<file path="src/rtl/rv_pkg.sv">
// Shared RISC-V core types and constants.
// Fetch additions: NOP encoding, fetch FSM states and the fetch entry bundle.
package rv_pkg;

  localparam int RV_INSTR_W = 32;
  localparam logic [RV_INSTR_W-1:0] RV_NOP_INSTR = 32'h0000_0013;

  typedef enum logic [1:0] {
    FETCH_IDLE,
    FETCH_RUN,
    FETCH_DRAIN
  } fetch_state_e;

  typedef struct packed {
    logic [RV_INSTR_W-1:0] instr;
    logic [31:0]           pc;
  } fetch_entry_t;

endpackage

</file>
<file path="src/rtl/rv_fetch_fifo.sv">
// Synchronous FIFO of fetch entries with flush, count, full and empty.
// Same-cycle push and pop are allowed, including when full.
module rv_fetch_fifo
  import rv_pkg::*;
#(
  parameter int DEPTH = 2,
  localparam int AW = $clog2(DEPTH),
  localparam int CW = AW + 1
) (
  input  logic          clk_i,
  input  logic          rst_i,
  input  logic          push_i,
  input  fetch_entry_t  wdata_i,
  input  logic          pop_i,
  input  logic          flush_i,
  output fetch_entry_t  rdata_o,
  output logic [CW-1:0] count_o,
  output logic          full_o,
  output logic          empty_o
);

  localparam fetch_entry_t RST_ENTRY = '{
    instr: RV_NOP_INSTR,
    pc:    32'h0
  };

  fetch_entry_t  mem [DEPTH];
  logic [AW-1:0] wptr;
  logic [AW-1:0] rptr;
  logic [CW-1:0] cnt;
  logic          do_push;
  logic          do_pop;

  assign full_o  = (cnt == CW'(DEPTH));
  assign empty_o = (cnt == '0);
  assign count_o = cnt;
  assign rdata_o = mem[rptr];

  assign do_pop  = pop_i && !empty_o;
  assign do_push = push_i && (!full_o || do_pop);

  // Storage: written only on an accepted push, never bypassed to the head.
  always_ff @(posedge clk_i) begin
    if (rst_i) begin
      for (int i = 0; i < DEPTH; i++) begin
        mem[i] <= RST_ENTRY;
      end
    end else if (!flush_i && do_push) begin
      mem[wptr] <= wdata_i;
    end
  end

  // Pointers and occupancy; flush empties the queue in one cycle.
  always_ff @(posedge clk_i) begin
    if (rst_i) begin
      wptr <= '0;
      rptr <= '0;
      cnt  <= '0;
    end else if (flush_i) begin
      rptr <= wptr;
      cnt  <= '0;
    end else begin
      if (do_push) begin
        wptr <= wptr + AW'(1);
      end
      if (do_pop) begin
        rptr <= rptr + AW'(1);
      end
      cnt <= cnt + CW'(do_push) - CW'(do_pop);
    end
  end

endmodule

</file>
<file path="src/rtl/rv_fetch.sv">
// Instruction fetch unit: sequential PC generation, credit-limited requests,
// in-order response buffering, redirect flush/drain. Option: RV_FETCH_PERF_EN.
module rv_fetch
  import rv_pkg::*;
#(
  parameter logic [31:0] RESET_PC   = 32'h0000_0000,
  parameter int          FIFO_DEPTH = 2
) (
  input  logic        clk_i,
  input  logic        rst_i,
  output logic        imem_req_o,
  output logic [31:0] imem_addr_o,
  input  logic        imem_gnt_i,
  input  logic        imem_rvalid_i,
  input  logic [31:0] imem_rdata_i,
  input  logic        redirect_i,
  input  logic [31:0] redirect_pc_i,
  output logic        instr_valid_o,
  input  logic        instr_ready_i,
  output logic [31:0] instr_o,
  output logic [31:0] instr_pc_o
`ifdef RV_FETCH_PERF_EN
  ,
  output logic [31:0] perf_stall_cnt_o,
  output logic [31:0] perf_redirect_cnt_o
`endif
);

  localparam int CW = $clog2(FIFO_DEPTH) + 1;
  localparam int SW = CW + 1;

  fetch_state_e  state_q;
  fetch_state_e  state_d;
  logic [31:0]   fetch_pc_q;
  logic [31:0]   fetch_pc_d;

  logic [CW-1:0] out_cnt;
  logic [CW-1:0] out_next;
  logic [CW-1:0] buf_cnt;
  logic [SW-1:0] used;
  logic          credit_ok;
  logic          gnt_fire;
  logic          rsp_fire;
  logic          rsp_keep;
  logic          out_fire;

  fetch_entry_t  pcq_head;
  fetch_entry_t  pcq_wdata;
  fetch_entry_t  buf_head;
  fetch_entry_t  buf_wdata;
  logic          pcq_full;
  logic          pcq_empty;
  logic          buf_full;
  logic          buf_empty;
  logic          unused_sig;

  assign used      = {1'b0, out_cnt} + {1'b0, buf_cnt};
  assign credit_ok = (used < SW'(FIFO_DEPTH));

  assign imem_req_o  = (state_q == FETCH_RUN) && credit_ok && !redirect_i;
  assign imem_addr_o = fetch_pc_q;

  assign gnt_fire = imem_req_o && imem_gnt_i;
  assign rsp_fire = imem_rvalid_i && !pcq_empty;
  assign rsp_keep = rsp_fire && (state_q == FETCH_RUN) && !redirect_i;
  assign out_fire = instr_valid_o && instr_ready_i;
  assign out_next = out_cnt - CW'(rsp_fire);

  assign pcq_wdata = '{instr: '0, pc: fetch_pc_q};
  assign buf_wdata = '{instr: imem_rdata_i, pc: pcq_head.pc};

  assign instr_valid_o = !buf_empty;
  assign instr_o       = buf_head.instr;
  assign instr_pc_o    = buf_head.pc;

  assign unused_sig = ^{pcq_full, buf_full, pcq_head.instr};

  rv_fetch_fifo #(
    .DEPTH (FIFO_DEPTH)
  ) u_pcq (
    .clk_i   (clk_i),
    .rst_i   (rst_i),
    .push_i  (gnt_fire),
    .wdata_i (pcq_wdata),
    .pop_i   (rsp_fire),
    .flush_i (1'b0),
    .rdata_o (pcq_head),
    .count_o (out_cnt),
    .full_o  (pcq_full),
    .empty_o (pcq_empty)
  );

  rv_fetch_fifo #(
    .DEPTH (FIFO_DEPTH)
  ) u_buf (
    .clk_i   (clk_i),
    .rst_i   (rst_i),
    .push_i  (rsp_keep),
    .wdata_i (buf_wdata),
    .pop_i   (out_fire),
    .flush_i (redirect_i),
    .rdata_o (buf_head),
    .count_o (buf_cnt),
    .full_o  (buf_full),
    .empty_o (buf_empty)
  );

  // State and fetch PC registers.
  always_ff @(posedge clk_i) begin
    if (rst_i) begin
      state_q    <= FETCH_IDLE;
      fetch_pc_q <= RESET_PC;
    end else begin
      state_q    <= state_d;
      fetch_pc_q <= fetch_pc_d;
    end
  end

  // Next state and PC; a redirect overrides everything else.
  always_comb begin
    state_d    = state_q;
    fetch_pc_d = fetch_pc_q;
    if (redirect_i) begin
      fetch_pc_d = {redirect_pc_i[31:2], 2'b00};
      if (state_q == FETCH_DRAIN || out_next != '0) begin
        state_d = FETCH_DRAIN;
      end else begin
        state_d = FETCH_RUN;
      end
    end else begin
      unique case (state_q)
        FETCH_IDLE: begin
          state_d = FETCH_RUN;
        end
        FETCH_RUN: begin
          if (gnt_fire) begin
            fetch_pc_d = fetch_pc_q + 32'd4;
          end
        end
        FETCH_DRAIN: begin
          if (out_next == '0) begin
            state_d = FETCH_RUN;
          end
        end
        default: begin
          state_d = FETCH_IDLE;
        end
      endcase
    end
  end

  // A response with nothing in flight means the memory broke ordering.
  rsp_without_req: assert property (
    @(posedge clk_i) disable iff (rst_i)
    imem_rvalid_i |-> (out_cnt != '0)
  );

`ifdef RV_FETCH_PERF_EN
  // Decode-starved cycles and redirect events, both free-running.
  always_ff @(posedge clk_i) begin
    if (rst_i) begin
      perf_stall_cnt_o    <= '0;
      perf_redirect_cnt_o <= '0;
    end else begin
      if (instr_ready_i && !instr_valid_o && state_q != FETCH_IDLE) begin
        perf_stall_cnt_o <= perf_stall_cnt_o + 32'd1;
      end
      if (redirect_i) begin
        perf_redirect_cnt_o <= perf_redirect_cnt_o + 32'd1;
      end
    end
  end
`endif

endmodule

</file>
<file path="config.mk">
export PLATFORM = asap7
export DESIGN_NAME = rv_fetch
export DESIGN_NICKNAME = d
export VERILOG_FILES = /design/src/rtl/rv_pkg.sv /design/src/rtl/rv_fetch_fifo.sv /design/src/rtl/rv_fetch.sv
export SDC_FILE = /design/constraint.sdc
export NUM_CORES = 1
export LEC_CHECK = 0
export ABC_AREA = 1
export BUFFER_PORTS_ARGS = -buffer_cell BUFx4_ASAP7_75t_R
export CAP_MARGIN = 20
export CELL_PAD_IN_SITES_DETAIL_PLACEMENT = 0
export CELL_PAD_IN_SITES_GLOBAL_PLACEMENT = 1
export CORE_ASPECT_RATIO = 0.8
export CORE_MARGIN = 2.5
export CORE_UTILIZATION = 50
export CORNER = TC
export DETAILED_ROUTE_END_ITERATION = 10
export PLACE_DENSITY = 0.87
export SETUP_SLACK_MARGIN = 10.0
export SKIP_CTS_REPAIR_TIMING = 1
export SYNTH_ARGS = -nofsm -noshare
export SYNTH_HDL_FRONTEND = slang
export SYNTH_SLANG_ARGS = --single-unit
</file>
<file path="constraint.sdc">
# times in ps, capacitances in fF
create_clock -name clk_i -period 460 [get_ports clk_i]
set_input_delay 23 -clock clk_i [delete_from_list [all_inputs] [get_ports clk_i]]
set_output_delay 23 -clock clk_i [all_outputs]
set_load 1 [all_outputs]
</file>
<file path="asap7_excerpts/config.mk">
# Excerpt of asap7/config.mk
# A value set with ?= is a default, which the design's own settings replace.
export DONT_USE_CELLS          = *x1p*_ASAP7* *xp*_ASAP7*
export DONT_USE_CELLS          += SDF* ICG*
export IO_PLACER_H             ?= M4
export IO_PLACER_V             ?= M5
export PLACE_DENSITY ?= 0.60
export MIN_ROUTING_LAYER       ?= M2
export MIN_CLK_ROUTING_LAYER   ?= M4
export MAX_ROUTING_LAYER       ?= M7
</file>
<file path="asap7_excerpts/tech.lef">
# Excerpt of asap7/lef/asap7_tech_1x_201209.lef
LAYER M1
  TYPE ROUTING ;
  DIRECTION VERTICAL ;
  PITCH 0.036 ;
  WIDTH 0.018 ;
END M1
LAYER M2
  TYPE ROUTING ;
  DIRECTION HORIZONTAL ;
  WIDTH 0.018 ;
  PITCH 0.045 0.036 ;
END M2
LAYER M3
  TYPE ROUTING ;
  DIRECTION VERTICAL ;
  PITCH 0.036 ;
  WIDTH 0.018 ;
END M3
LAYER M4
  TYPE ROUTING ;
  DIRECTION HORIZONTAL ;
  PITCH 0.048 ;
  WIDTH 0.024 ;
END M4
LAYER M5
  TYPE ROUTING ;
  DIRECTION VERTICAL ;
  PITCH 0.048 ;
  WIDTH 0.024 ;
END M5
LAYER M6
  TYPE ROUTING ;
  DIRECTION HORIZONTAL ;
  PITCH 0.064 ;
  WIDTH 0.032 ;
END M6
LAYER M7
  TYPE ROUTING ;
  DIRECTION VERTICAL ;
  PITCH 0.064 ;
  WIDTH 0.032 ;
  TYPE ROUTING ;
  DIRECTION VERTICAL ;
END M7
# Excerpt of asap7/lef/asap7sc7p5t_28_R_1x_220121a.lef
SITE asap7sc7p5t
  CLASS CORE ;
  SIZE 0.054 BY 0.270 ;
END asap7sc7p5t
</file>
<file path="asap7_excerpts/setRC.tcl">
# Excerpt of asap7/setRC.tcl
# Resistance in kohm and capacitance in fF, per um of wire. Final timing uses extracted values instead.
set_layer_rc -layer M2 -resistance 4.62311E-02 -capacitance 1.84542E-01
set_layer_rc -layer M3 -resistance 3.63251E-02 -capacitance 1.53955E-01
set_layer_rc -layer M4 -resistance 2.03083E-02 -capacitance 1.89434E-01
set_layer_rc -layer M5 -resistance 1.93005E-02 -capacitance 1.71593E-01
set_layer_rc -layer M6 -resistance 1.18619E-02 -capacitance 1.76146E-01
set_layer_rc -layer M7 -resistance 1.25311E-02 -capacitance 1.47030E-01
set_wire_rc -signal -resistance 3.23151E-02 -capacitance 1.73323E-01
set_wire_rc -clock -resistance 5.13971E-02 -capacitance 1.44549E-01
</file>
<file path="asap7_excerpts/cells.lib">
/* Excerpt of the cell library that the flow read, with its values unchanged. It holds, for a
   selection of cell families, the type with the most instances after synthesis of run 1. It also
   covers part of the worst setup path after synthesis of run 1. Delay tables are given for some
   arcs of that path, cut to the rows and columns near its slews and loads. The other tables are
   samples, cut to their first index points. Units and nominal conditions, the same in each file,
   are given once. Other cells, attributes and tables are omitted. */
/* asap7/lib/NLDM/asap7sc7p5t_AO_RVT_TT_nldm_211120.lib.gz */
library (asap7sc7p5t_AO_RVT_TT_nldm_211120) {
  delay_model : table_lookup;
  capacitive_load_unit (1,ff);
  leakage_power_unit : "1pW";
  time_unit : "1ps";
  voltage_unit : "1V";
  nom_temperature : 25;
  nom_voltage : 0.7;
  operating_conditions (PVT_0P7V_25C) {
    process : 1;
    temperature : 25;
    voltage : 0.7;
  }
  lu_table_template (delay_template_7x7_x1) {
    variable_1 : input_net_transition;
    variable_2 : total_output_net_capacitance;
  }
  cell (AOI21x1_ASAP7_75t_R) {
    area : 0.11664;
    pin (Y) {
      direction : output;
      function : "(!A1 * !B) + (!A2 * !B)";
      timing () {
        related_pin : "A2";
        timing_sense : negative_unate;
        timing_type : combinational;
        cell_rise (delay_template_7x7_x1) {
          index_1 ("10, 20, 40");
          index_2 ("0.36, 0.72");
          values ( \
            "10.205, 11.6247", \
            "12.4691, 14.1163", \
            "15.6743, 17.6764" \
          );
        }
      }
    }
    pin (A1) {
      direction : input;
      capacitance : 1.11252;
    }
    pin (A2) {
      direction : input;
      capacitance : 0.963289;
    }
    pin (B) {
      direction : input;
      capacitance : 1.13437;
    }
  }
}
/* asap7/lib/NLDM/asap7sc7p5t_INVBUF_RVT_TT_nldm_220122.lib.gz */
library (asap7sc7p5t_INVBUF_RVT_TT_nldm_211120) {
  lu_table_template (delay_template_7x7_x1) {
    variable_1 : input_net_transition;
    variable_2 : total_output_net_capacitance;
  }
  cell (INVx1_ASAP7_75t_R) {
    area : 0.04374;
    leakage_power () {
      value : 51.1588;
    }
    pin (Y) {
      direction : output;
      function : "!A";
      timing () {
        related_pin : "A";
        timing_sense : negative_unate;
        timing_type : combinational;
        cell_rise (delay_template_7x7_x1) {
          index_1 ("20, 40, 80");
          index_2 ("1.44, 2.88");
          values ( \
            "15.2686, 21.1646", \
            "20.6986, 28.2361", \
            "28.1233, 38.7407" \
          );
        }
      }
    }
    pin (A) {
      direction : input;
      capacitance : 0.619928;
    }
  }
}
/* asap7/lib/NLDM/asap7sc7p5t_SEQ_RVT_TT_nldm_220123.lib */
library (asap7sc7p5t_SEQ_RVT_TT_nldm_220123) {
  lu_table_template (delay_template_7x7) {
    variable_1 : input_net_transition;
    variable_2 : total_output_net_capacitance;
  }
  power_lut_template (passive_power_template_7x1) {
    variable_1 : input_transition_time;
  }
  cell (DFFHQNx1_ASAP7_75t_R) {
    area : 0.2916;
    leakage_power () {
      value : 229.737;
    }
    pin (QN) {
      direction : output;
      function : "IQN";
      timing () {
        related_pin : "CLK";
        timing_sense : non_unate;
        timing_type : rising_edge;
        cell_fall (delay_template_7x7) {
          index_1 ("5, 10");
          index_2 ("0.72, 1.44, 2.88, 5.76");
          values ( \
            "45.3965, 50.6291, 58.9449, 71.3712", \
            "47.1353, 52.3665, 60.6831, 73.1098" \
          );
        }
      }
    }
    pin (CLK) {
      direction : input;
      capacitance : 0.474736;
      internal_power () {
        when : "(!D * !QN)";
        fall_power (passive_power_template_7x1) {
          index_1 ("5, 10, 20");
          values ( \
            "0.573837, 0.570405, 0.564506" \
          );
        }
      }
    }
    pin (D) {
      direction : input;
      capacitance : 0.558822;
    }
    ff (IQN,IQNN) {
      clocked_on : "CLK";
      next_state : "!D";
    }
  }
}
/* asap7/lib/NLDM/asap7sc7p5t_SIMPLE_RVT_TT_nldm_211120.lib.gz */
library (asap7sc7p5t_SIMPLE_RVT_TT_nldm_211120) {
  lu_table_template (delay_template_7x7_x1) {
    variable_1 : input_net_transition;
    variable_2 : total_output_net_capacitance;
  }
  power_lut_template (power_template_7x7_x1) {
    variable_1 : input_transition_time;
    variable_2 : total_output_net_capacitance;
  }
  cell (AND3x1_ASAP7_75t_R) {
    area : 0.08748;
    pin (Y) {
      direction : output;
      function : "(A * B * C)";
      timing () {
        related_pin : "C";
        timing_sense : positive_unate;
        timing_type : combinational;
        cell_rise (delay_template_7x7_x1) {
          index_1 ("5, 10, 20");
          index_2 ("0.72, 1.44");
          values ( \
            "23.3016, 27.0503", \
            "24.2844, 28.0267", \
            "26.0358, 29.7683" \
          );
        }
      }
    }
    pin (A) {
      direction : input;
      capacitance : 0.589755;
    }
    pin (B) {
      direction : input;
      capacitance : 0.553015;
    }
    pin (C) {
      direction : input;
      capacitance : 0.55229;
    }
  }
  cell (NAND2x1_ASAP7_75t_R) {
    area : 0.08748;
    leakage_power () {
      value : 91.2355;
    }
    pin (Y) {
      direction : output;
      function : "(!A) + (!B)";
      internal_power () {
        related_pin : "B";
        rise_power (power_template_7x7_x1) {
          index_1 ("5, 10");
          index_2 ("0.72, 1.44");
          values ( \
            "0.193895, 0.201608", \
            "0.186267, 0.19231" \
          );
        }
      }
    }
    pin (A) {
      direction : input;
      capacitance : 0.990183;
    }
    pin (B) {
      direction : input;
      capacitance : 0.990331;
    }
  }
  cell (NAND2x2_ASAP7_75t_R) {
    area : 0.1458;
    pin (Y) {
      direction : output;
      function : "(!A) + (!B)";
      timing () {
        related_pin : "B";
        timing_sense : negative_unate;
        timing_type : combinational;
        cell_fall (delay_template_7x7_x1) {
          index_1 ("20, 40, 80");
          index_2 ("5.76, 11.52, 23.04");
          values ( \
            "17.8812, 26.0806, 42.7069", \
            "23.338, 32.9277, 49.4609", \
            "30.1308, 43.3229, 62.8955" \
          );
        }
      }
    }
    pin (A) {
      direction : input;
      capacitance : 1.92205;
    }
    pin (B) {
      direction : input;
      capacitance : 2.03952;
    }
  }
}
</file>
# Yosys cells after proc, flatten, opt, wreduce, memory -nomap -nowiden
# Memories as Yosys holds them, arrays and structs flattened. A register that Yosys moved wholly into a read port is not among the register bits.
# Cells that the tools add are included.
[totals]
reg_bits = 42
ram_bits = 198
input_bits = 70
mem_count = 2
[mem_list]
columns = ["memory", "depth", "width", "rd", "rd_ports_with_merged_regs", "write_ports", "line", "source"]
rows = [
  ["u_buf.mem", 2, 64, 1, 1, 2, "rv_fetch_fifo.sv:27", "fetch_entry_t mem [DEPTH];"],
  ["u_pcq.mem", 2, 35, 1, 1, 2, "rv_fetch_fifo.sv:27", ""],
]
[op_classes]
n_addsub = 11
magnitude_cmp = 1
eq_ne = 6
mux = 27
n_bitwise = 1
reduce_logical = 35
[op_table]
columns = ["operator", "count"]
rows = [
  ["$mux 32", 3],
  ["$mux 64", 1],
  ["$reduce_or 64->1", 1],
  ["$mux 35", 1],
  ["$reduce_or 35->1", 1],
  ["$add 32x3->32 const B", 1],
  ["$mux 1", 18],
  ["$logic_and 1x1->1", 12],
  ["$logic_not 2->1", 4],
  ["$reduce_and 2->1", 4],
  ["$reduce_bool 2->1", 4],
  ["$eq 2x2->1 const B", 3],
  ["$mux 2", 3],
  ["$pmux 2 s3", 1],
  ["$sub 2x1->2", 3],
  ["$logic_not 1->1", 5],
  ["$add 1x1->1 const B", 4],
  ["$add 2x1->2", 2],
  ["$add 2x2->3", 1],
  ["$logic_or 1x1->1", 3],
  ["$lt 3x2->1 const B", 1],
  ["$ne 3x2->1 const B", 1],
  ["$eq 2x1->1 const B", 1],
  ["$ne 2x2->1 const B", 1],
  ["2 further kinds", 2],
]

# Longest topological paths before layout
# Gate-level depths: netlist of run 1.
[depth]
ltp_word = 12
mapped_depth = 10

# Hierarchy
# Synthesis of run 1 repeated with hierarchy kept, for this count alone.
[hier_totals]
cells_unflattened = 1786
area_unflattened_um2 = 217.840
[by_module_without_submodules]
columns = ["module", "n_inst", "cells_each", "area_each_um2"]
rows = [
  ["rv_fetch_fifo", 2, 728, 89.754],
  ["rv_fetch", 1, 330, 38.331],
]

# Least setup slack after synthesis of run 1
# No wires, ideal clock.
[synth_path]
kind = "register to register"
start = "register u_pcq.cnt[0] (netlist: u_pcq.count_o[0])"
end = "memory u_buf.mem[1][36] in the netlist's numbering"
setup_ps = 20.9
t_arrival_ps = 262.8
t_required_ps = 439.1
setup_slack_ps = 176.4
path_stages_with_launch = 10
path_buffers = 2
cell_sequence = "DFFHQNx1 > INVx1 > OA21x2 > AND3x1 > BUFx3 > NAND2x2 > NAND2x2 > BUFx3 > INVx2 > AOI21x1"
[synth_rtl]
columns = ["element", "line", "source"]
rows = [
  ["start: declaration", "rv_fetch_fifo.sv:30", "logic [CW-1:0] cnt;"],
  ["start signal: assignment", "rv_fetch_fifo.sv:69", "cnt <= cnt + CW'(do_push) - CW'(do_pop);"],
  ["end: declaration", "rv_fetch_fifo.sv:27", ""],
]

# Use of the excerpt's cells after synthesis of run 1
[synth_cells_by_type]
columns = ["lib_cell", "count", "total_area_um2"]
rows = [
  ["DFFHQNx1", 226, 65.902],
  ["INVx1", 143, 6.255],
  ["NAND2x1", 127, 11.110],
  ["AOI21x1", 41, 4.782],
  ["AND3x1", 4, 0.350],
  ["NAND2x2", 3, 0.437],
  ["types not in the excerpt (24)", 680, 69.911],
  ["all cells", 1224, 158.747],
]

# Slew, load and delay along the worst setup path after synthesis of run 1
# No wires, ideal clock.
[synth_launch]
kind = "register to register"
launch_clock_arrival_ps = 0.0
[synth_arcs]
columns = ["lib_cell", "arc", "edge_in_out", "input_transition_ps", "load_cap_fF", "arc_delay_ps"]
rows = [
  ["DFFHQNx1", "CLK to QN", "rise to fall", 0.0, 2.72, 56.3],
  ["INVx1", "A to Y", "fall to rise", 33.8, 1.73, 20.5],
  ["OA21x2", "A2 to Y", "rise to rise", 23.9, 1.39, 26.0],
  ["AND3x1", "C to Y", "rise to rise", 12.1, 0.63, 24.2],
  ["BUFx3", "A to Y", "rise to rise", 12.1, 7.83, 27.2],
  ["NAND2x2", "B to Y", "rise to fall", 27.0, 7.27, 22.1],
  ["NAND2x2", "B to Y", "fall to rise", 29.2, 3.78, 21.6],
  ["BUFx3", "A to Y", "rise to rise", 28.0, 10.68, 35.8],
  ["INVx2", "A to Y", "rise to fall", 35.3, 2.89, 16.3],
  ["AOI21x1", "A2 to Y", "fall to rise", 17.8, 0.56, 12.9],
]
[synth_capture]
t_arrival_ps = 262.8
t_required_ps = 439.1
setup_slack_ps = 176.4

==> impl_results.rst, run 1 <==
.. list-table::
   :header-rows: 1

   * - Metric
     - Value
   * - Sequential area share after synthesis
     - 0.415
   * - Clock latency on the worst-skew pair
     - just under 100 ps
   * - Level count of the clock H-tree
     - 1
   * - Result of the run
     - complete, no violations
   * - Clock tree from TritonCTS
     - built
   * - Fraction of layout instances using a drive strength above 1
     - 0.356
   * - Starting utilization of the core area
     - 0.510
   * - Peak supply drop
     - 2.69 mV
   * - Pin count of the biggest net entering global routing
     - 63
   * - Maximum operating frequency
     - approximately 2.6 GHz
   * - Number of synthesis warnings
     - 1
   * - Proportion of power drawn by combinational gates
     - 0.120
   * - Synthesis-to-layout area growth
     - 25.0%
   * - Number of instances in the synthesized netlist
     - 1224
   * - Element type at the critical path end
     - flop
   * - Reported leakage power
     - approximately 190 nW
   * - Number of clock sinks seen by CTS
     - about 230
   * - Core Rows
     - a little under 60
   * - Inserted Diodes
     - 0
   * - Number of iterations in the first detailed-routing pass
     - 4
   * - Hold Worst Slack
     - 4.07 ps
   * - Via count of the first global-routing pass
     - approximately 9.6k
   * - Slew of the pin with the lowest slew margin
     - roughly 230 ps
   * - Net count reported at finish
     - between 1.5k and 2k
   * - Routed WL
     - between 3000 and 4000 um
   * - Post-route M2 wirelength
     - 1510 um
   * - Cell area after synthesis
     - 159 sq um
   * - WS Path Type
     - flop to flop
   * - Period utilisation layout
     - 0.838
   * - Data required time of the critical path
     - 550 ps
   * - GR Overflow Total
     - 0
   * - Post-DRT Antenna Nets
     - 0
   * - Iter 0 DRT Violations
     - approximately 220
   * - Clock-pin transition on the worst setup and hold timing paths
     - 16 ps
   * - Proportion of total power due to net switching
     - 0.245
   * - Vias per std cell
     - approximately 6.8
   * - Number of violations of the max-capacitance limit
     - 0
   * - Total of fill cells in the finished design
     - approximately 1.6k
   * - Count of unresolved DRC violations after routing
     - 0
   * - Internal
     - around 920 uW
   * - Final setup violation count
     - 0
   * - Final hold vios
     - 0
   * - Via Count
     - ~12k
   * - Per-instance average area after synthesis
     - roughly 0.13 sq um
   * - # port buffers
     - approximately 160
   * - Area share of the leading cell type in the synthesized netlist
     - 0.415
   * - CTS buffer count
     - 27
   * - Routability congestion estimate from global placement
     - 0.549
   * - GRT Util Overall
     - 0.0756
   * - Kind of path behind the tightest hold check
     - input pin to flop
   * - CTS max path bufs
     - 3
   * - Startpoint type of the worst setup path
     - flop
   * - Vertical die dimension
     - 20.9 um
   * - Drt wl/cell
     - about 2.1 um
   * - Proportion of power drawn by the clock network
     - 0.384
   * - Core area
     - 311 sq um
   * - Largest cells by area after synthesis
     - DFFHQNx1, OAI22x1, OAI21x1
   * - RSZ-0062 raised after global routing
     - false
   * - Final worst setup slack
     - around 75 ps
   * - Total negative slack
     - 0 ps
   * - Tmin final
     - approximately 390 ps
   * - Cell chosen for the clock root
     - BUFx4
   * - Data arrival time at the worst-slack endpoint
     - 476 ps
   * - Synth Register Bits
     - 226
   * - Setup Skew
     - between 7 and 8 ps
   * - Number of distinct standard cells referenced by the synthesized netlist
     - 30
   * - M4 WL
     - roughly 340 um
   * - Post-Place Worst Slack
     - between 100 and 150 ps
   * - Most frequent standard cell in the layout excluding fill and tap cells
     - BUFx2
   * - Overall die area
     - ~520 sq um
   * - Net Switching
     - ~300 uW
   * - Proportion of power drawn by flip-flops and latches
     - 0.496
   * - Commonest cells after routing, fill and taps aside
     - BUFx2, DFFHQNx1, BUFx4, INVx1, NAND2x1
   * - First-pass GRT wire length
     - between 5000 and 6000 um
   * - Post-DP HPWL
     - approximately 2400 um
   * - Number of I/O pins
     - 168
   * - Cell taking the most area after synthesis
     - DFFHQNx1
   * - Total power density per cell area
     - around 6200 mW/mm^2
   * - Final Max Tran Viols
     - 0
   * - Slew margin rel.
     - 0.283
   * - Critical path peak fanout
     - 19
   * - Wire length on M3
     - roughly 1600 um
   * - Die Width
     - roughly 25 um
==> critical path, cell delays in order (launching register included) <==
cell      delay (ps)
DFFHQNx1          64
INVx1             23
OA21x2            28
AND3x1            62
AOI21x1           62
BUFx3             61
NAND2x1           28
OAI21x1           14
BUFx2             23
==> layer usage <==
metal / GRT usage / share of wire
M5: 0.0215 / 0.044
M2: 0.191 / 0.42
M3: 0.129 / 0.44
M7: 0 / 0
M6: 0 / 0
M4: 0.0303 / 0.096
==> power groups by stage <==
stage / Sequential (mW) / Combinational [mW] / Clock (mW)
after detailed placement: 0.626 / 0.114 / 0
final: 0.608 / 0.147 / 0.470
after floorplan: 0.616 / 0.0929 / 0
after global placement: 0.626 / 0.113 / 0
after global routing: 0.607 / 0.155 / 0.494
after CTS: 0.607 / 0.114 / 0.475
==> synth_stat cells, drive strengths merged <==
cell	n
NAND3	10
OR3	7
OA22	1
OAI22	89
XOR2	6
DFFHQN	226
AND4	4
AO21	101
NAND2	130
NOR2	125
OR4	30
TIELO	1
AND3	4
OR2	2
AOI21	41
MAJ	1
NOR3	3
AO22	1
AOI22	18
OA211	1
OA21	20
BUF	107
AND2	45
INV	144
OAI21	107
==> final timing paths <==
path	from	end	slack, ps	depth (start not counted)
hold reg to reg	u_pcq.mem[1][7]	u_pcq.mem[1][7]	51	1
setup / recovery	u_pcq.count_o[0]	u_buf.mem[0][42]	75	8
setup reg to reg	u_pcq.count_o[0]	u_buf.mem[0][42]	75	8
hold / removal	redirect_pc_i[17]	imem_addr_o[17]	4	6
==> flip-flops by register name, summed over array words and instances, names as in the netlist, named ones only <==
name           cells
u_buf.count_o      2
u_pcq.rptr         1
u_buf.wptr         1
u_pcq.wptr         1
u_pcq.count_o      2
u_buf.mem        124
u_buf.rptr         1
state_q            2
u_pcq.mem         60
imem_addr_o       30
==> layout make-up <==
class                           count  area, sq um  share of cell area
Inverter                          144         6.31              0.0318
Timing Repair Buffer              439         37.3               0.188
Clock buffer                       44         6.44              0.0325
Multi-Input combinational cell    746         78.4               0.395
Sequential cell                   226         65.9               0.332
Tie cell                            4        0.175            0.000882
Clock inverter                      6        0.437             0.00220
Tap cell                          116         3.38              0.0171
==> cells by family after synthesis <==
group,after synthesis,synth area share
compound gates,379,0.278
simple gates,360,0.209
buf+inv,251,0.0907
flops,226,0.415
xor+xnor,6,0.00606
fa+ha+maj,1,0.000827
other cells,1,0.000276
==> stage by stage <==
stage | instance area, sq um | total power [mW] | cells | util
6_report | 198 | 1.22 | 1725 | 0.637
5_1_grt | 198 | 1.26 | 1725 | 0.637
4_1_cts | 180 | 1.20 | 1467 | 0.577
3_5_place_dp | 173 | 0.740 | 1417 | 0.555
3_3_place_gp | 173 | 0.740 | 1417 | 0.555
2_1_floorplan | 159 | 0.709 | 1227 | -
Power figures use the tool's default switching activity.
==> run 2: changes to the inputs <==
CORE_UTILIZATION = 42   (was 50)
PLACE_DENSITY = 0.78   (was 0.87)
clock period = 339 ps   (was 460 ps; I/O delays follow)
==> impl_results.rst, run 2 (synthesis gave the netlist of run 1 again) <==
.. list-table::
   :header-rows: 1

   * - Metric
     - Value
   * - Final setup violation count
     - 0
   * - Critical path peak fanout
     - 72
   * - Tmin final
     - around 330 ps
   * - Element type at the critical path end
     - output pin
   * - Data required time of the critical path
     - ~320 ps
   * - Result of the run
     - complete, no violations
   * - Reported leakage power
     - approximately 190 nW
   * - Level count of the clock H-tree
     - 1
   * - Cell chosen for the clock root
     - BUFx8
   * - Number of clock sinks seen by CTS
     - around 230
   * - Area of the multi-input gates
     - between 70 and 80 sq um
   * - Count of unresolved DRC violations after routing
     - 0
   * - Post-DP HPWL
     - 2530 um
   * - Sequential cell area
     - roughly 66 sq um
   * - Drt wl/cell
     - roughly 2.2 um
   * - Dominant delay contributor by cell family on the critical path
     - flip-flops
   * - Delay of the slowest cell on the worst path
     - about 70 ps
   * - Final hold vios
     - 0
   * - Starting utilization of the core area
     - 0.431
   * - Register name with the most flops
     - u_buf.mem
   * - Via Count
     - roughly 11k
   * - Setup Skew
     - a little under 9 ps
   * - Die Width
     - between 20 and 30 um
   * - Critical Path Slowest Stage Cell
     - DFFHQNx3
   * - Setup slack of the worst register-to-register path
     - between 20 and 25 ps
   * - Startpoint type of the worst setup path
     - flop
   * - Total power density per cell area
     - about 8400 mW/mm^2
   * - Grt M2 use
     - 0.168
   * - Number of instances on the worst hold path
     - 5
   * - Largest register FFs
     - around 120
   * - Clock latency on the worst-skew pair
     - 83 ps
   * - Total negative slack
     - 0 ps
   * - # port buffers
     - 161
   * - M3 demand-to-capacity share in global routing
     - 0.118
   * - Kind of path behind the tightest hold check
     - input pin to flop
   * - Clock-pin transition on the worst setup and hold timing paths
     - approximately 17 ps
   * - End point of the worst hold path
     - u_buf.mem[0][54]
   * - GRT Util Overall
     - 0.0674
   * - Register-to-Register Path Depth
     - 7
   * - Net count reported at finish
     - 1566
   * - Most frequent standard cell in the layout excluding fill and tap cells
     - DFFHQNx1
   * - Endpoint of the most critical register-to-register path
     - u_buf.mem[1][40]
   * - Core Rows
     - 63
   * - Worst-path cell chain
     - BUFx12f -> NOR2x1 -> AO21x1 -> BUFx4
   * - Wire length on M3
     - about 1600 um
   * - CTS buffer count
     - 14
   * - Synthesis-to-layout area growth
     - 21.4%
   * - Slew of the pin with the lowest slew margin
     - about 230 ps
   * - RSZ-0062 raised after global routing
     - false
   * - Fraction of layout instances using a drive strength above 1
     - 0.310
   * - CTS max path bufs
     - 3
   * - Clock tree from TritonCTS
     - built
   * - Data arrival time at the worst-slack endpoint
     - a little over 300 ps
   * - Startpoint of the most critical hold path
     - imem_rdata_i[22]
   * - Peak supply drop
     - roughly 7.3 mV
   * - Period utilisation layout
     - 0.966
   * - WS Path Type
     - flop to output pin
   * - M4 track utilization from global routing
     - 0.0270
   * - Utilization after layout
     - 0.523
   * - Via count of the first global-routing pass
     - a little under 10k
   * - Source of the worst register-to-register timing path
     - u_pcq.count_o[0]
   * - Routability congestion estimate from global placement
     - about 0.54
   * - Final Max Tran Viols
     - 0
   * - Maximum operating frequency
     - ~3 GHz
   * - M4 WL
     - slightly above 300 um
   * - Buf+Inv Stages, Crit Path
     - 2
   * - Number of I/O pins
     - between 150 and 200
   * - GR Overflow Total
     - 0
   * - Overall die area
     - 599 sq um
   * - First-pass GRT wire length
     - about 5300 um
   * - Iter 0 DRT Violations
     - between 100 and 150
   * - Gr busiest metal
     - M2
   * - Vertical die dimension
     - between 20 and 25 um
   * - Vias per std cell
     - between 6 and 7
   * - Routed WL
     - ~3500 um
   * - Pin count of the biggest net entering global routing
     - 73
   * - Total of fill cells in the finished design
     - 1901
   * - Slew margin rel.
     - 0.269
   * - Inserted Diodes
     - 0
   * - Post-DRT Antenna Nets
     - 0
   * - Post-route M2 wirelength
     - between 1500 and 2000 um
   * - Number of violations of the max-capacitance limit
     - 0
   * - Commonest cells after routing, fill and taps aside
     - DFFHQNx1, BUFx2, BUFx4, INVx1, NAND2x1
   * - Number of iterations in the first detailed-routing pass
     - 4
   * - Core area
     - 368 sq um
-- run 2: cell count changes in the layout (fill, tap and decap cells not counted), sizes merged --
cell	change
BUF	-102
INV	-4
-- run 2: per-layer routing --
layer	share of wire	vias up
M7	0	-
M6	0	0
M5	0.037	0
M4	0.086	115
M3	0.44	433
M2	0.43	6059
M1	-	4547
-- run 2: power breakdown --
part	switching (mW)	internal [mW]	total (mW)
registers	0.0183	0.804	0.822
clock network	0.273	0.331	0.604
logic	0.101	0.0920	0.193
-- run 2: tightest hold or removal path, stage by stage --
cell and delay (ps):
BUFx2 15, BUFx4 24, BUFx2 18, INVx1 12, OAI21x1 10
-- run 2: worst max path at each step --
| stage | start | end | slack, ps | cells past startpoint |
|---|---|---|---|---|
| after floorplan | u_pcq.count_o[0] | u_buf.mem[1][36] | 55 | 9 |
| after global placement | u_pcq.count_o[0] | u_buf.mem[1][41] | 39 | 7 |
| after detailed placement | u_pcq.count_o[0] | u_buf.mem[1][41] | 36 | 7 |
| after CTS | flop | instr_o[9] | 18 | 4 |
| after global routing | u_buf.count_o[1] | imem_addr_o[16] | 10 | 8 |
| final | flop | instr_o[9] | 11 | 4 |
-- run 2: per-stage QoR --
step / total power, mW / cell area [sq um] / setup WS (ps) / hold slack [ps] / cells
5_1_grt: 1.66 / 193 / 9.61 / 0.0634 / 1629
6_report: 1.62 / 193 / 11.4 / 1.22 / 1629
3_5_place_dp: 1.01 / 175 / 36.0 / 50.2 / 1440
3_3_place_gp: 1.01 / 175 / 38.8 / 49.6 / 1440
2_1_floorplan: 0.962 / 159 / 55.4 / 23.1 / 1227
4_1_cts: 1.60 / 180 / 18.4 / -40.4 / 1463
-- run 2: cell type report --
| class | instances | area share |
|---|---|---|
| clock buffer | 21 | 0.0278 |
| clock inverter | 2 | 0.000757 |
| inverter | 144 | 0.0328 |
| multi-input combinational | 746 | 0.407 |
| sequential | 226 | 0.342 |
| tap | 126 | 0.0191 |
| tie | 4 | 0.000908 |
| timing repair buffer | 360 | 0.170 |
==> run 3: changes to the inputs <==
CORE_UTILIZATION = 43   (was 42)
CTS_BUF_LIST = BUFx8_ASAP7_75t_R   (was not set)
GPL_ROUTABILITY_DRIVEN = 0   (was not set)
PLACE_DENSITY = 0.79   (was 0.78)
==> impl_results.rst, run 3 (synthesis gave the netlist of run 1 again) <==
.. list-table::
   :header-rows: 1

   * - Metric
     - Value
   * - Post-route M2 wirelength
     - ~1500 um
   * - Maximum operating frequency
     - around 3.1 GHz
   * - Net count reported at finish
     - 1607
   * - GRT Util Overall
     - 0.0692
   * - Critical path peak fanout
     - 46
   * - Clock-pin transition on the worst setup and hold timing paths
     - about 16 ps
   * - M4 WL
     - between 300 and 400 um
   * - First-pass GRT wire length
     - 5270 um
   * - Element type at the critical path end
     - flop
   * - Wire length on M3
     - around 1600 um
   * - Critical Path Slowest Stage Cell
     - DFFHQNx1
   * - Data required time of the critical path
     - between 300 and 400 ps
   * - RSZ-0062 raised after global routing
     - false
   * - Level count of the clock H-tree
     - 1
   * - Via count of the first global-routing pass
     - about 9.7k
   * - Clock latency on the worst-skew pair
     - around 84 ps
   * - Slew of the pin with the lowest slew margin
     - about 140 ps
   * - Worst-path cell chain
     - INVx1 -> OA21x2 -> AND3x1 -> NAND2x2 -> BUFx6f -> OAI22x1
   * - Commonest cells after routing, fill and taps aside
     - DFFHQNx1, BUFx2, BUFx4, INVx1, NAND2x1
   * - CTS max path bufs
     - 3
   * - # port buffers
     - approximately 160
   * - Number of instances on the worst hold path
     - 5
   * - Logic depth of the worst path, buffers included
     - 6
   * - Fraction of layout instances using a drive strength above 1
     - 0.329
   * - Total negative slack
     - 0 ps
   * - Vias per std cell
     - 6.80
   * - Vertical die dimension
     - approximately 22 um
   * - Final Max Tran Viols
     - 0
   * - Total power density per cell area
     - between 8000 and 9000 mW/mm^2
   * - Final setup violation count
     - 0
   * - Total of fill cells in the finished design
     - between 1.5k and 2k
   * - Power consumption
     - between 1.5 and 2 mW
   * - Kind of path behind the tightest hold check
     - input pin to flop
   * - Data arrival time at the worst-slack endpoint
     - ~380 ps
   * - Final Cell Area
     - between 150 and 200 sq um
   * - Count of unresolved DRC violations after routing
     - 0
   * - Number of iterations in the first detailed-routing pass
     - 3
   * - Post-Place Worst Slack
     - between 30 and 40 ps
   * - Number of clock sinks seen by CTS
     - approximately 230
   * - Number of violations of the max-capacitance limit
     - 0
   * - Final worst setup slack
     - ~21 ps
   * - Largest register FFs
     - between 100 and 150
   * - Die Width
     - roughly 26 um
   * - Result of the run
     - complete, no violations
   * - Setup Skew
     - approximately 6 ps
   * - Number of I/O pins
     - approximately 170
   * - Via Count
     - 11.4k
   * - GR Overflow Total
     - 0
   * - Register name with the most flops
     - u_buf.mem
   * - Core area
     - ~360 sq um
   * - Cell chosen for the clock root
     - BUFx8
   * - Tmin final
     - around 320 ps
   * - Iter 0 DRT Violations
     - between 150 and 200
   * - Period utilisation layout
     - 0.938
   * - Post-DRT Antenna Nets
     - 0
   * - Peak supply drop
     - 5.63 mV
   * - Buf+Inv Stages, Crit Path
     - 2
   * - WS Path Type
     - flop to flop
   * - Most frequent standard cell in the layout excluding fill and tap cells
     - DFFHQNx1
   * - Inserted Diodes
     - 0
   * - Slew margin rel.
     - 0.576
   * - Reported leakage power
     - about 190 nW
   * - Starting utilization of the core area
     - 0.442
   * - Drt wl/cell
     - roughly 2.1 um
   * - Dominant delay contributor by cell family on the critical path
     - simple AND/OR/NAND/NOR gates
   * - Dpl cell area
     - roughly 170 sq um
   * - Final hold vios
     - 0
   * - Synthesis-to-layout area growth
     - 23.4%
   * - Core Rows
     - 62
   * - Delay of the slowest cell on the worst path
     - 63 ps
   * - Startpoint type of the worst setup path
     - flop
   * - Clock tree from TritonCTS
     - built
   * - CTS buffer count
     - 27
   * - Pin count of the biggest net entering global routing
     - 60
   * - Post-DP HPWL
     - 2540 um
   * - Register-to-Register Path Depth
     - 6
   * - Routed WL
     - 3600 um
   * - Hold Worst Slack
     - 7.18 ps
   * - Overall die area
     - roughly 590 sq um
==> run 3: metal layers <==
metal / track usage / part of all wire
M3: 0.120 / 0.44
M6: 0 / 0
M5: 0.0230 / 0.053
M2: 0.164 / 0.41
M4: 0.0335 / 0.098
M7: 0 / 0
==> run 3: path summary, 6_finish.rpt <==
path | start | endpoint | slack [ps]
worst max-delay path | u_pcq.count_o[0] | u_buf.mem[1][37] | 21
worst min-delay path | redirect_i | state_q[0] | 7
worst max register to register | u_pcq.count_o[0] | u_buf.mem[1][37] | 21
worst min register to register | u_pcq.mem[1][4] | u_pcq.mem[1][4] | 51
==> run 3: tightest hold or removal path: stages <==
cell    delay [ps]
BUFx2           15
BUFx4           27
NOR2x1          12
NOR2x1          11
OA21x2          22
==> run 3: layout make-up <==
cell class / count / area, sq um / area share
Inverter: 144 / 6.31 / 0.0322
Sequential cell: 226 / 65.9 / 0.337
Clock inverter: 13 / 0.656 / 0.00335
Tie cell: 4 / 0.175 / 0.000893
Timing Repair Buffer: 388 / 34.3 / 0.175
Tap cell: 124 / 3.62 / 0.0185
Multi-Input combinational cell: 746 / 78.4 / 0.400
Clock buffer: 37 / 6.47 / 0.0330
==> run 3: power by group <==
group / total [mW] / internal, mW / switching, mW / leakage (nW)
clock network: 0.656 / 0.375 / 0.281 / 9.32
registers: 0.824 / 0.805 / 0.0186 / 49.7
logic: 0.199 / 0.0965 / 0.102 / 128
total: 1.68 / 1.28 / 0.401 / 187
==> run 3: through the flow <==
stage	std cells	utilization
2_1_floorplan	1227	-
3_3_place_gp	1438	0.486
3_5_place_dp	1438	0.486
4_1_cts	1488	0.506
5_1_grt	1682	0.546
6_report	1682	0.546
